<file path="src/rtl/wb_req_pkg.sv">
// Shared constants for the halfword-request Wishbone master.
// Holds the state encoding, the default address width and the datapath widths.
package wb_req_pkg;

  localparam int AW_DEFAULT = 23;
  localparam int HW_W       = 16;
  localparam int WORD_W     = 32;
  localparam int SEL_W      = 4;
  localparam int LEN_W      = 4;
  localparam int STATE_W    = 3;

  localparam logic [STATE_W-1:0] ST_IDLE  = 3'd0;
  localparam logic [STATE_W-1:0] ST_WFILL = 3'd1;
  localparam logic [STATE_W-1:0] ST_WBUS  = 3'd2;
  localparam logic [STATE_W-1:0] ST_RBUS  = 3'd3;
  localparam logic [STATE_W-1:0] ST_RHI   = 3'd4;
  localparam logic [STATE_W-1:0] ST_GAP   = 3'd5;

endpackage

</file>
<file path="src/rtl/wb_req_master.sv">
// Converts halfword burst requests into Wishbone classic 32-bit word cycles.
// Writes pack up to two halfwords per word; reads unpack one word into one or two halfwords.
module wb_req_master
  import wb_req_pkg::*;
#(
  parameter int AW = AW_DEFAULT
) (
  input  logic              clk_i,
  input  logic              rst_i,
  input  logic              req_valid,
  output logic              req_ready,
  input  logic [AW:0]       req_addr,
  input  logic [LEN_W-1:0]  req_len,
  input  logic              req_we,
  input  logic [HW_W-1:0]   din,
  input  logic [1:0]        din_mask,
  input  logic              din_valid,
  output logic              din_ready,
  output logic [HW_W-1:0]   dout,
  output logic              dout_valid,
  output logic              cyc_o,
  output logic              stb_o,
  output logic              we_o,
  output logic [AW-1:0]     adr_o,
  output logic [WORD_W-1:0] dat_o,
  output logic [SEL_W-1:0]  sel_o,
  input  logic [WORD_W-1:0] dat_i,
  input  logic              ack_i
);

  logic [STATE_W-1:0] state_q, state_d;
  logic [AW:0]        addr_q, addr_d;
  logic [LEN_W-1:0]   len_q, len_d;
  logic               we_q, we_d;
  logic [AW-1:0]      adr_q, adr_d;
  logic [WORD_W-1:0]  dat_q, dat_d;
  logic [SEL_W-1:0]   sel_q, sel_d;
  logic [HW_W-1:0]    rdata_hi_q, rdata_hi_d;
  logic [HW_W-1:0]    dout_q, dout_d;
  logic               dout_valid_q, dout_valid_d;
  logic [LEN_W-1:0]   len_dec;
  logic [AW:0]        addr_inc;

  // adr_q latches the word being worked on, since addr_q runs ahead after each halfword.
  always_comb begin
    state_d      = state_q;
    addr_d       = addr_q;
    len_d        = len_q;
    we_d         = we_q;
    adr_d        = adr_q;
    dat_d        = dat_q;
    sel_d        = sel_q;
    rdata_hi_d   = rdata_hi_q;
    dout_d       = dout_q;
    dout_valid_d = 1'b0;
    len_dec      = len_q - 1'b1;
    addr_inc     = addr_q + 1'b1;

    case (state_q)
      ST_IDLE: begin
        if (req_valid) begin
          addr_d = req_addr;
          len_d  = req_len;
          we_d   = req_we;
          if (req_len != '0) begin
            if (req_we) begin
              state_d = ST_WFILL;
              dat_d   = '0;
              sel_d   = '0;
            end else begin
              state_d = ST_RBUS;
              adr_d   = req_addr[AW:1];
            end
          end
        end
      end
      ST_WFILL: begin
        if (din_valid) begin
          adr_d = addr_q[AW:1];
          if (addr_q[0]) begin
            dat_d[31:16] = din;
            sel_d[3:2]   = din_mask;
          end else begin
            dat_d[15:0] = din;
            sel_d[1:0]  = din_mask;
          end
          addr_d = addr_inc;
          len_d  = len_dec;
          if (addr_q[0] || (len_dec == '0)) state_d = ST_WBUS;
        end
      end
      ST_WBUS: begin
        if (ack_i) state_d = ST_GAP;
      end
      ST_RBUS: begin
        if (ack_i) begin
          rdata_hi_d   = dat_i[31:16];
          dout_d       = addr_q[0] ? dat_i[31:16] : dat_i[15:0];
          dout_valid_d = 1'b1;
          addr_d       = addr_inc;
          len_d        = len_dec;
          state_d      = (!addr_q[0] && (len_dec != '0)) ? ST_RHI : ST_GAP;
        end
      end
      ST_RHI: begin
        dout_d       = rdata_hi_q;
        dout_valid_d = 1'b1;
        addr_d       = addr_inc;
        len_d        = len_dec;
        state_d      = ST_GAP;
      end
      ST_GAP: begin
        if (len_q == '0) begin
          state_d = ST_IDLE;
        end else if (we_q) begin
          state_d = ST_WFILL;
          dat_d   = '0;
          sel_d   = '0;
        end else begin
          state_d = ST_RBUS;
          adr_d   = addr_q[AW:1];
        end
      end
      default: state_d = ST_IDLE;
    endcase
  end

  always_ff @(posedge clk_i) begin
    if (rst_i) begin
      state_q      <= ST_IDLE;
      addr_q       <= '0;
      len_q        <= '0;
      we_q         <= 1'b0;
      adr_q        <= '0;
      dat_q        <= '0;
      sel_q        <= '0;
      rdata_hi_q   <= '0;
      dout_q       <= '0;
      dout_valid_q <= 1'b0;
    end else begin
      state_q      <= state_d;
      addr_q       <= addr_d;
      len_q        <= len_d;
      we_q         <= we_d;
      adr_q        <= adr_d;
      dat_q        <= dat_d;
      sel_q        <= sel_d;
      rdata_hi_q   <= rdata_hi_d;
      dout_q       <= dout_d;
      dout_valid_q <= dout_valid_d;
    end
  end

  assign req_ready  = (state_q == ST_IDLE);
  assign din_ready  = (state_q == ST_WFILL);
  assign cyc_o      = (state_q == ST_WBUS) || (state_q == ST_RBUS);
  assign stb_o      = cyc_o;
  assign we_o       = (state_q == ST_WBUS);
  assign adr_o      = adr_q;
  assign dat_o      = dat_q;
  assign sel_o      = (state_q == ST_RBUS) ? 4'hF : sel_q;
  assign dout       = dout_q;
  assign dout_valid = dout_valid_q;

endmodule
</file>
<file path="config.mk">
export PLATFORM = asap7
export DESIGN_NAME = wb_req_master
export DESIGN_NICKNAME = d
export VERILOG_FILES = /design/src/rtl/wb_req_pkg.sv /design/src/rtl/wb_req_master.sv
export SDC_FILE = /design/constraint.sdc
export NUM_CORES = 1
export LEC_CHECK = 0
export BUFFER_PORTS_ARGS = -buffer_cell BUFx2_ASAP7_75t_R
export CORE_MARGIN = 1
export CORE_UTILIZATION = 55
export CORNER = TC
export CTS_CLUSTER_SIZE = 20
export DETAILED_ROUTE_END_ITERATION = 8
export GPL_TIMING_DRIVEN = 1
export PLACE_DENSITY_LB_ADDON = 0.12
export SLEW_MARGIN = 20
export SYNTH_ARGS = -nofsm -noshare
export SYNTH_HDL_FRONTEND = slang
export SYNTH_SLANG_ARGS = --single-unit
</file>
<file path="constraint.sdc">
# times in ps, capacitances in fF
create_clock -name clk_i -period 710 [get_ports clk_i]
set_input_delay 213 -clock clk_i [delete_from_list [all_inputs] [get_ports clk_i]]
set_output_delay 213 -clock clk_i [all_outputs]
set_load 5 [all_outputs]
</file>
==> Word level (Yosys, flattened, before mapping) <==
Index checks and enable logic that the tools add are counted.
{ "op_classes": {"add_sub_neg": 2, "n_reduce_logical": 20, "eq_ne": 18, "mux": 50} }
{ "ops": {"columns": ["operator", "count"], "rows": [
  ["$mux 32", 6],
  ["$mux 23", 6],
  ["$pmux 24 s4", 1],
  ["$pmux 32 s3", 1],
  ["$mux 24", 3],
  ["$pmux 23 s3", 1],
  ["$mux 16", 4],
  ["$mux 4", 10],
  ["$pmux 16 s2", 1],
  ["$add 24x1->24 const B", 1],
  ["$mux 3", 6],
  ["$pmux 3 s6", 1],
  ["$ne 2x2->1 const B", 8],
  ["$pmux 4 s4", 1],
  ["$reduce_and 8->1", 2],
  ["$pmux 4 s3", 1],
  ["$reduce_bool 4->1", 3],
  ["$mux 2", 5],
  ["$ne 2x1->1 const B", 5],
  ["$logic_not 4->1", 2],
  ["$reduce_and 7->1", 1],
  ["$eq 3x2->1 const B", 2],
  ["$eq 3x3->1 const B", 2],
  ["$reduce_and 2->1", 3],
  ["12 further kinds", 14]
]} }
{ "word_totals": {"register_bits": 124, "in_bits": 84, "out_inout_bits": 81, "word_cells": 102} }

==> Longest topological paths before layout <==
Gate-level depths: netlist of the first run.
{ "logic_depth": {"depth_word": 6, "depth_mapped": 10, "ltp_nobuf": 7} }

==> Worst setup path after synthesis of the first run <==
Ideal clock, no wire load.
{ "synth_path": {"path_type": "input to register", "startpoint": "in req_len[3]", "endpoint": "reg dat_q[21], in the netlist dat_o[21]", "n_path_buf": 2, "setup_time_ps": 21.6, "required_time_ps": 688.4, "stages": 8, "arrival_time_ps": 451.8, "slack_ps": 236.6, "path_cell_list": "OR4x1 AO21x1 AO21x1 OA211x2 BUFx2 BUFx2 OR3x1 OAI21x1"} }
{ "synth_via": {"elab_chain_cells": 3} }
{ "synth_rtl": {"columns": ["item", "line", "text"], "rows": [
  ["from (decl)", "wb_req_master.sv:13", "input logic [LEN_W-1:0] req_len,"],
  ["$reduce_bool 4->1", "wb_req_master.sv:65", "if (req_len != '0) begin"],
  ["$ne 2x1->1 (no line)", null, null],
  ["$reduce_and 8->1 (no line)", null, null],
  ["to (signal assigned)", "wb_req_master.sv:146", "dat_q <= dat_d;"],
  ["to (decl)", "wb_req_master.sv:36", "logic [WORD_W-1:0] dat_q, dat_d;"]
]} }
No other way between the ends.
A chain may end at the register's enable or synchronous reset.

==> Final worst setup path of the first run <==
{ "layout_path": {"startpoint": "reg state_q[1]", "endpoint": "out din_ready"} }
{ "layout_via": {"elab_chain_cells": 1} }
{ "layout_rtl": {"columns": ["item", "line", "text"], "rows": [
  ["from (decl)", "wb_req_master.sv:31", "logic [STATE_W-1:0] state_q, state_d;"],
  ["from (signal assigned)", "wb_req_master.sv:141", "state_q <= state_d;"],
  ["$eq 3x1->1", "wb_req_master.sv:155", "assign din_ready = (state_q == ST_WFILL);"],
  ["to (decl)", "wb_req_master.sv:18", "output logic din_ready,"]
]} }
No other way between the ends.

==> results of run 1 <==
-- routing by layer --
metal	global-route usage (%)	wire, microns	vias to the layer above
M1	-	-	2961
M5	4.057	109	0
M4	3.281	232	128
M2	23.96	751	3997
M7	0	0	-
M6	0	0	0
M3	22.56	1038	510
-- power by group --
part	internal [uW]	leakage, uW	switching (uW)
Clock	141	0.00767	87.6
Combinational	178	0.0674	265
Sequential	291	0.0275	49.8
-- through the flow --
stage	area, sq um	setup WS [ps]
floorplan	96.59	236.6
global placement	106.8	187.5
global route	113.7	129.3
finish	113.7	141.5
CTS	112.2	142.4
detailed placement	106.8	177.2
-- final timing paths --
path	start	to	slack, ps	depth (start not counted)
setup / recovery	state_q[1]	din_ready	141	4
hold / removal	adr_o[21]	adr_o[21]	58	1
setup reg to reg	state_q[0]	addr_q[10]	233	7
hold reg to reg	adr_o[21]	adr_o[21]	58	1
-- cells by family (layout without fill, tap and decap cells) --
| logic type | count (synthesis) | count (layout) | synth area share (%) |
|---|---|---|---|
| and+or+nand+nor | 232 | 232 | 21.68 |
| AOI/OAI and AO/OA | 242 | 242 | 30.37 |
| buffers and inverters | 185 | 328 | 10.52 |
| DFF | 124 | 124 | 37.43 |
-- placed cells by master (no fill, tap or decap), drive strengths merged --
cell type and count:
OA222 16, AO32 4, OR4 14, OAI21 61
OR3 73, INV 126, AOI211 23, AND5 2
NAND2 66, AO221 2, NOR2 21, AND3 16
AO21 41, DFFHQN 124, NOR3 1, AND4 4
OR5 2, AO22 1, AOI21 11, OA21 23
OA211 54, BUF 202, OA22 1, OAI22 3
OR2 24, AND2 9, AOI221 2
-- worst max-delay path, stage by stage, from the launching register on --
cell and delay, ps:
DFFHQNx1 96, NAND2x1 43, OR2x2 60, INVx1 32, BUFx2 37
-- sequential cells by signal, indices dropped and copies added, names as in the netlist --
signal and flops:
addr_q 24, adr_o 23, dat_o 32, dout 16, dout_valid 1, len_q 4
rdata_hi_q 16, sel_q 4, state_q 3, we_q 1
-- area by class of cell --
class	instances	area [sq um]	area share, %
clock buffers	25	4.753	4.181
inverters	119	5.205	4.578
well taps	96	2.799	2.462
repair buffers	177	13.92	12.25
flip-flops and latches	124	36.16	31.80
clock inverters	7	0.5832	0.5130
multi-input cells	474	50.27	44.22
==> run summary, run 1 <==
Status = complete, no violations
Longest Clk Path Bufs = 2
Row cnt = 48
Routed wire per std cell = 2.085 microns
Post-route core utilization = 66.58%
Peak supply drop = 3.272 mV
Fraction of registers with async set/reset = 0%
Global-route wire length before repair = 3337 microns
CTS tree = built
Power Total = 1013 uW
Most frequent cell after synthesis = DFFHQNx1
# DRC = 0
Synth-to-Final Area Change = 17.71%
Layout net count = 997
Tmin final = 568.5 ps
Syn Inst Count = 783
CTS Hold Bufs = 0
H-tree depth = 4
Die height = 15.25 microns
Leak = 0.1026 uW
DR vias = 7596
Crit path launch type = flip-flop
Seq cells post-synth = 124
Cts bufs inserted = 17
Synth top area share = 37.43%
Mapped Area = 96.59 sq um
Post-DP HPWL = 1493 microns
Overflow after GRT = 0
Post-CTS Setup Bufs = 0
Final wirelength = 2131 microns
Avg Cell Area, Syn = 0.1234 sq um
Fin Setup TNS = 0 ps
Leading area contributor after synthesis = DFFHQNx1
Buffers on Ports = 164
Antenna fix cells = 0
Fraction of layout cells with a size suffix above 1 = 36.50%
Initial DRC count = 211
Pwr/cell area = 8909 nW/um^2
Fin crit share = 80.07%
RD Place Congestion = 0.5562
Die Wd = 15.25 microns
Endpoint class of the critical path = output port
Hold WC Path Type = flip-flop to flip-flop
Maxcap violations = 0
I/O pin count = 165
FILL cells = 916
Worst skew pair latency = 84 ps
Ys flop type = DFFHQNx1
CP Data Arrival Time = 356 ps
Resize count post-CTS = 0
Final instance count without filler cells = 1022
Via-to-Cell Ratio = 7.432
Die area = 232.6 sq um
Number of routed nets with antenna violations = 0
Fmax = 1759 MHz
Largest net degree at the start of global routing = 77
Setup CP Type = flip-flop to output port
Cells taking the most area after synthesis = DFFHQNx1 (37%), OAI21x1 (7.4%), OR3x1 (6.6%)
Synthesized Nets = 867
Final hold violations = 0
Core area = 170.8 sq um
Register area share after synthesis = 37.43%
Rel. slew slack = 29.34%
Number of global-route vias before repair = 7227
CP max FO = 22
Critical path required time = 497 ps
Clk slew on worst S/H paths = 15 ps
Gr usage total = 11.06%
Worst Skew = 5.247 ps
Worst hold slack = 58.17 ps
Final number of setup-violating endpoints = 0
Count of cell types in the netlist = 30
Ys Warns = 1
Synth top cells by count = DFFHQNx1 (124), INVx1 (119), OR3x1 (73)
Placed insts = 982
Slew of the pin with the lowest slew margin = 226.1 ps
Sink Count = 124
Slew Limit Fails = 0
RSZ-0062 raised after global routing = no
CTS Root Cell = BUFx4
Initial Util = 56.57%
Drt first pass iters = 5
(Power assumes the default switching activity.)
==> run 2: changes to the inputs <==
- CORE_UTILIZATION: 55 -> 50
- clock period: 710 -> 500 ps (I/O delays scaled with it)
==> run 2 against run 1 <==
Global-route usage shrank 0.27 points. Power is 43% higher. Cell count increased by 0.88%. Largest power group unchanged.
==> run summary, run 2 (synthesis results as in run 1) <==
Status = complete, no violations
Sink Count = 124
Setup CP Type = flip-flop to output port
Crit path launch type = flip-flop
Die area = 252.8 sq um
Longest Clk Path Bufs = 2
Drt first pass iters = 4
M3 wire length = 1086 microns
RD Place Congestion = 0.5572
Crit-path leading delay family = flip-flops
Critical path, cell by cell = NAND2x1, OR2x2, INVx1, BUFx2
R2r endpoint = addr_q[22]
Gr usage total = 10.79%
Slew Limit Fails = 0
Number of global-route vias before repair = 7366
R2r startpoint = state_q[0]
Initial Util = 50.74%
Hold WC Path Type = flip-flop to flip-flop
Tmin final = 457.2 ps
Antenna fix cells = 0
Commonest non-fill, non-tap cell in the layout = BUFx2
Pwr/cell area = 12720 nW/um^2
Worst R2R Path Depth = 7
Die Wd = 15.90 microns
Rel. slew slack = 9.933%
Fin Setup TNS = 0 ps
CTS tree = built
Largest net degree at the start of global routing = 101
Resize count post-CTS = 0
Post-DP HPWL = 1532 microns
DR vias = 7606
Routed M4 length = 206 microns
Maxcap violations = 0
Number of routed nets with antenna violations = 0
# DRC = 0
Fmax = 2187 MHz
Launch point of the worst path = state_q[1]
Routed wire per std cell = 2.149 microns
FILL cells = 1071
CTS Hold Bufs = 0
RSZ-0062 raised after global routing = no
M2 wire length = 826 microns
Final wirelength = 2216 microns
Post-CTS Setup Bufs = 0
Cts bufs inserted = 17
CP bufs+invs = 2
H-tree depth = 4
Endpoint class of the critical path = output port
Most frequent cells in the layout = BUFx2 (163), DFFHQNx1 (124), INVx1 (119)
Global-route wire length before repair = 3511 microns
Layout net count = 1000
Clk slew on worst S/H paths = 15 ps
Storage element area = 36.16 sq um
Synth-to-Final Area Change = 17.66%
Worst path depth = 4
Worst Setup EP = din_ready
Buffers on Ports = 164
CTS Root Cell = BUFx4
Leak = 0.1024 uW
Via-to-Cell Ratio = 7.377
Max FFs per register = 32
Multi-input logic area = 50.27 sq um
Row cnt = 51
I/O pin count = 165
Worst Skew = 5.179 ps
Post-DP Area = 108.2 sq um
Critical Path Max Stage Delay = 97 ps
Final hold violations = 0
Slew of the pin with the lowest slew margin = 288.2 ps
Peak supply drop = 4.181 mV
Initial DRC count = 163
Core area = 190.4 sq um
Fraction of layout cells with a size suffix above 1 = 36.71%
CP Data Arrival Time = 307 ps
Flop2flop setup slack = 81 ps
Critical-path top delay cell = DFFHQNx1
CP max FO = 15
Critical path required time = 350 ps
Final number of setup-violating endpoints = 0
Finished Cell Area = 113.7 sq um
Worst skew pair latency = 83 ps
Overflow after GRT = 0
Die height = 15.90 microns
Fin crit share = 91.43%
-- run 2: changes by cell type in the layout (fill, tap and decap cells not counted) --
cell / change
BUFx6f: -3
BUFx3: +8
BUFx2: -3
BUFx10: -2
INVx5: +2
BUFx24: +1
INVx3: +2
BUFx16f: -2
-- run 2: metrics by stage --
stage	hold WS (ps)	instances	utilization, %	power, uW	worst slack (ps)
after floorplan	56.38	783	-	1016	89.57
after global placement	58.29	999	56.82	1114	55.25
after detailed placement	58.39	999	56.82	1120	53.79
after CTS	58.76	1031	59.70	1449	44.42
after global routing	60.49	1031	59.70	1491	27.52
final	58.59	1031	59.70	1446	42.83
-- run 2: worst min-delay path by stage --
| stage | start | endpoint | cells past startpoint |
|---|---|---|---|
| after floorplan | adr_o[0] | adr_o[0] | 1 |
| after global placement | adr_o[19] | adr_o[19] | 1 |
| after detailed placement | adr_o[4] | adr_o[4] | 1 |
| after CTS | adr_o[0] | adr_o[0] | 1 |
| after global routing | adr_o[4] | adr_o[4] | 1 |
| final | adr_o[4] | adr_o[4] | 1 |
-- run 2: routing by layer --
metal / vias to the layer above / GRT usage, % / part of all wire, %
M3: 440 / 21.87 / 49
M7: - / 0 / 0
M1: 2967 / - / -
M5: 0 / 3.422 / 4.4
M6: 0 / 0 / 0
M2: 4092 / 23.99 / 37
M4: 107 / 3.248 / 9.3
-- run 2: final cells by class --
| type | instances | share of cell area, % |
|---|---|---|
| Multi-Input combinational cell | 474 | 44.23 |
| Sequential cell | 124 | 31.82 |
| Clock buffer | 21 | 4.015 |
| Inverter | 119 | 4.580 |
| Tap cell | 102 | 2.617 |
| Timing Repair Buffer | 180 | 11.92 |
| Clock inverter | 11 | 0.8210 |
-- run 2: where the power goes --
group          switching, uW  leakage [uW]  total [uW]  internal [uW]
logic                    386        0.0669         635            249
clock network            132       0.00798         334            202
registers               63.8        0.0275         477            413
==> run 3: changes to the inputs <==
- CORE_ASPECT_RATIO: default -> 1.2
- CORE_UTILIZATION: 50 -> 51
- CTS_BUF_LIST: default -> BUFx8_ASAP7_75t_R
==> run 3 against run 2 <==
Register-to-register slack lost 4 ps. Power is 6.6% lower. Worst hold slack got worse by 0.63 ps. Via count up 0.68%. Wire length up 0.63%. Global-route usage up 0.18 points. Design area fell by 1.3%. Core utilization rose by 0.59 points. Critical endpoint unchanged. Largest power group unchanged.
==> run summary, run 3 (synthesis results as in run 1) <==
Status = complete, no violations
Gr usage total = 10.97%
Fin Setup TNS = 0 ps
Synth-to-Final Area Change = 16.12%
CTS Root Cell = BUFx8
Row cnt = 55
Commonest non-fill, non-tap cell in the layout = BUFx2
Multi-input logic area = 50.27 sq um
Hold WC Path Type = flip-flop to flip-flop
Final hold violations = 0
Final wirelength = 2230 microns
Routed wire per std cell = 2.153 microns
Worst skew pair latency = 62 ps
Worst R2R Path Depth = 7
Die height = 17.08 microns
Most frequent cells in the layout = BUFx2 (163), DFFHQNx1 (124), INVx1 (122)
Number of routed nets with antenna violations = 0
Clk slew on worst S/H paths = 15 ps
Slew of the pin with the lowest slew margin = 316.9 ps
Crit path launch type = flip-flop
Slew Limit Fails = 0
Maxcap violations = 0
Peak supply drop = 3.451 mV
Die area = 248.7 sq um
Top Metal Used = M5
Finished Cell Area = 112.2 sq um
Worst Skew = 3.753 ps
CTS tree = built
Post-DP HPWL = 1548 microns
Core area = 186.0 sq um
Antenna fix cells = 0
Storage element area = 36.16 sq um
Critical path required time = 350 ps
Buffers on Ports = 164
Internal power = 788.6 uW
Routed M4 length = 210 microns
Cts bufs inserted = 17
Final number of setup-violating endpoints = 0
Initial DRC count = 181
Overflow after GRT = 0
Via-to-Cell Ratio = 7.392
Sequential power share = 35.3%
M2 wire length = 780 microns
CTS Hold Bufs = 0
Hold path cells = 1
Largest net degree at the start of global routing = 101
Longest Clk Path Bufs = 2
Net Switching = 561.1 uW
Switching Fraction = 41.57%
I/O pin count = 165
Number of global-route vias before repair = 7459
DR vias = 7658
H-tree depth = 4
Global-route wire length before repair = 3520 microns
Worst hold slack = 57.96 ps
Resize count post-CTS = 0
Post-DP Area = 108.3 sq um
Fraction of layout cells with a size suffix above 1 = 36.18%
Post-CTS Setup Bufs = 0
RSZ-0062 raised after global routing = no
Leak = 0.09901 uW
M3 wire length = 1130 microns
# DRC = 0
Layout net count = 999
Pwr/cell area = 12030 nW/um^2
RD Place Congestion = 0.5581
Sink Count = 124
CP max FO = 22
Drt first pass iters = 4
Clk network pwr share = 17.7%
Fin crit share = 93.48%
Initial Util = 51.92%
Tmin final = 467.4 ps
Fmax = 2140 MHz
Max FFs per register = 32
Setup CP Type = flip-flop to output port
Comb pwr share = 47.0%
Rel. slew slack = 0.9543%
Power Total = 1350 uW
FILL cells = 1072
Endpoint class of the critical path = output port
CP Data Arrival Time = 317 ps
Die Wd = 14.56 microns
[run 3: cell type report]
cell class | count | share of cell area (%)
clock buffers | 18 | 2.808
repair buffers | 179 | 12.00
well taps | 110 | 2.860
multi-input cells | 474 | 44.82
clock inverters | 12 | 0.6369
inverters | 119 | 4.641
flip-flops and latches | 124 | 32.24
[run 3: worst paths after layout]
path	startpoint	to	slack (ps)
setup reg to reg	state_q[0]	addr_q[22]	77
hold / removal	adr_o[6]	adr_o[6]	58
hold reg to reg	adr_o[6]	adr_o[6]	58
setup / recovery	state_q[2]	din_ready	33
[run 3: metal layers]
layer	up-vias	GRT usage (%)
M1	2963	-
M2	4089	22.85
M3	489	23.28
M4	117	3.160
M5	0	4.046
M6	0	0
M7	-	0
[run 3: critical path, cell delays in order (launching register included)]
cell and delay [ps]:
DFFHQNx1 89, NAND2x1 38, OR2x2 59, INVx1 32, BUFx2 37
[run 3: per-stage QoR]
stage	std cells	util (%)	setup WS, ps
final	1036	60.29	32.61
after global routing	1036	60.29	14.97
after floorplan	783	-	89.57
after detailed placement	1006	58.21	50.48
after global placement	1006	58.21	56.47
after CTS	1036	60.29	31.23
[run 3: power groups by stage]
stage	clock network [uW]	registers, uW	logic, uW
after floorplan	0	470	546
after global placement	0	485	626
after detailed placement	0	485	633
after CTS	241	476	634
after global routing	250	480	663
final	239	476	635
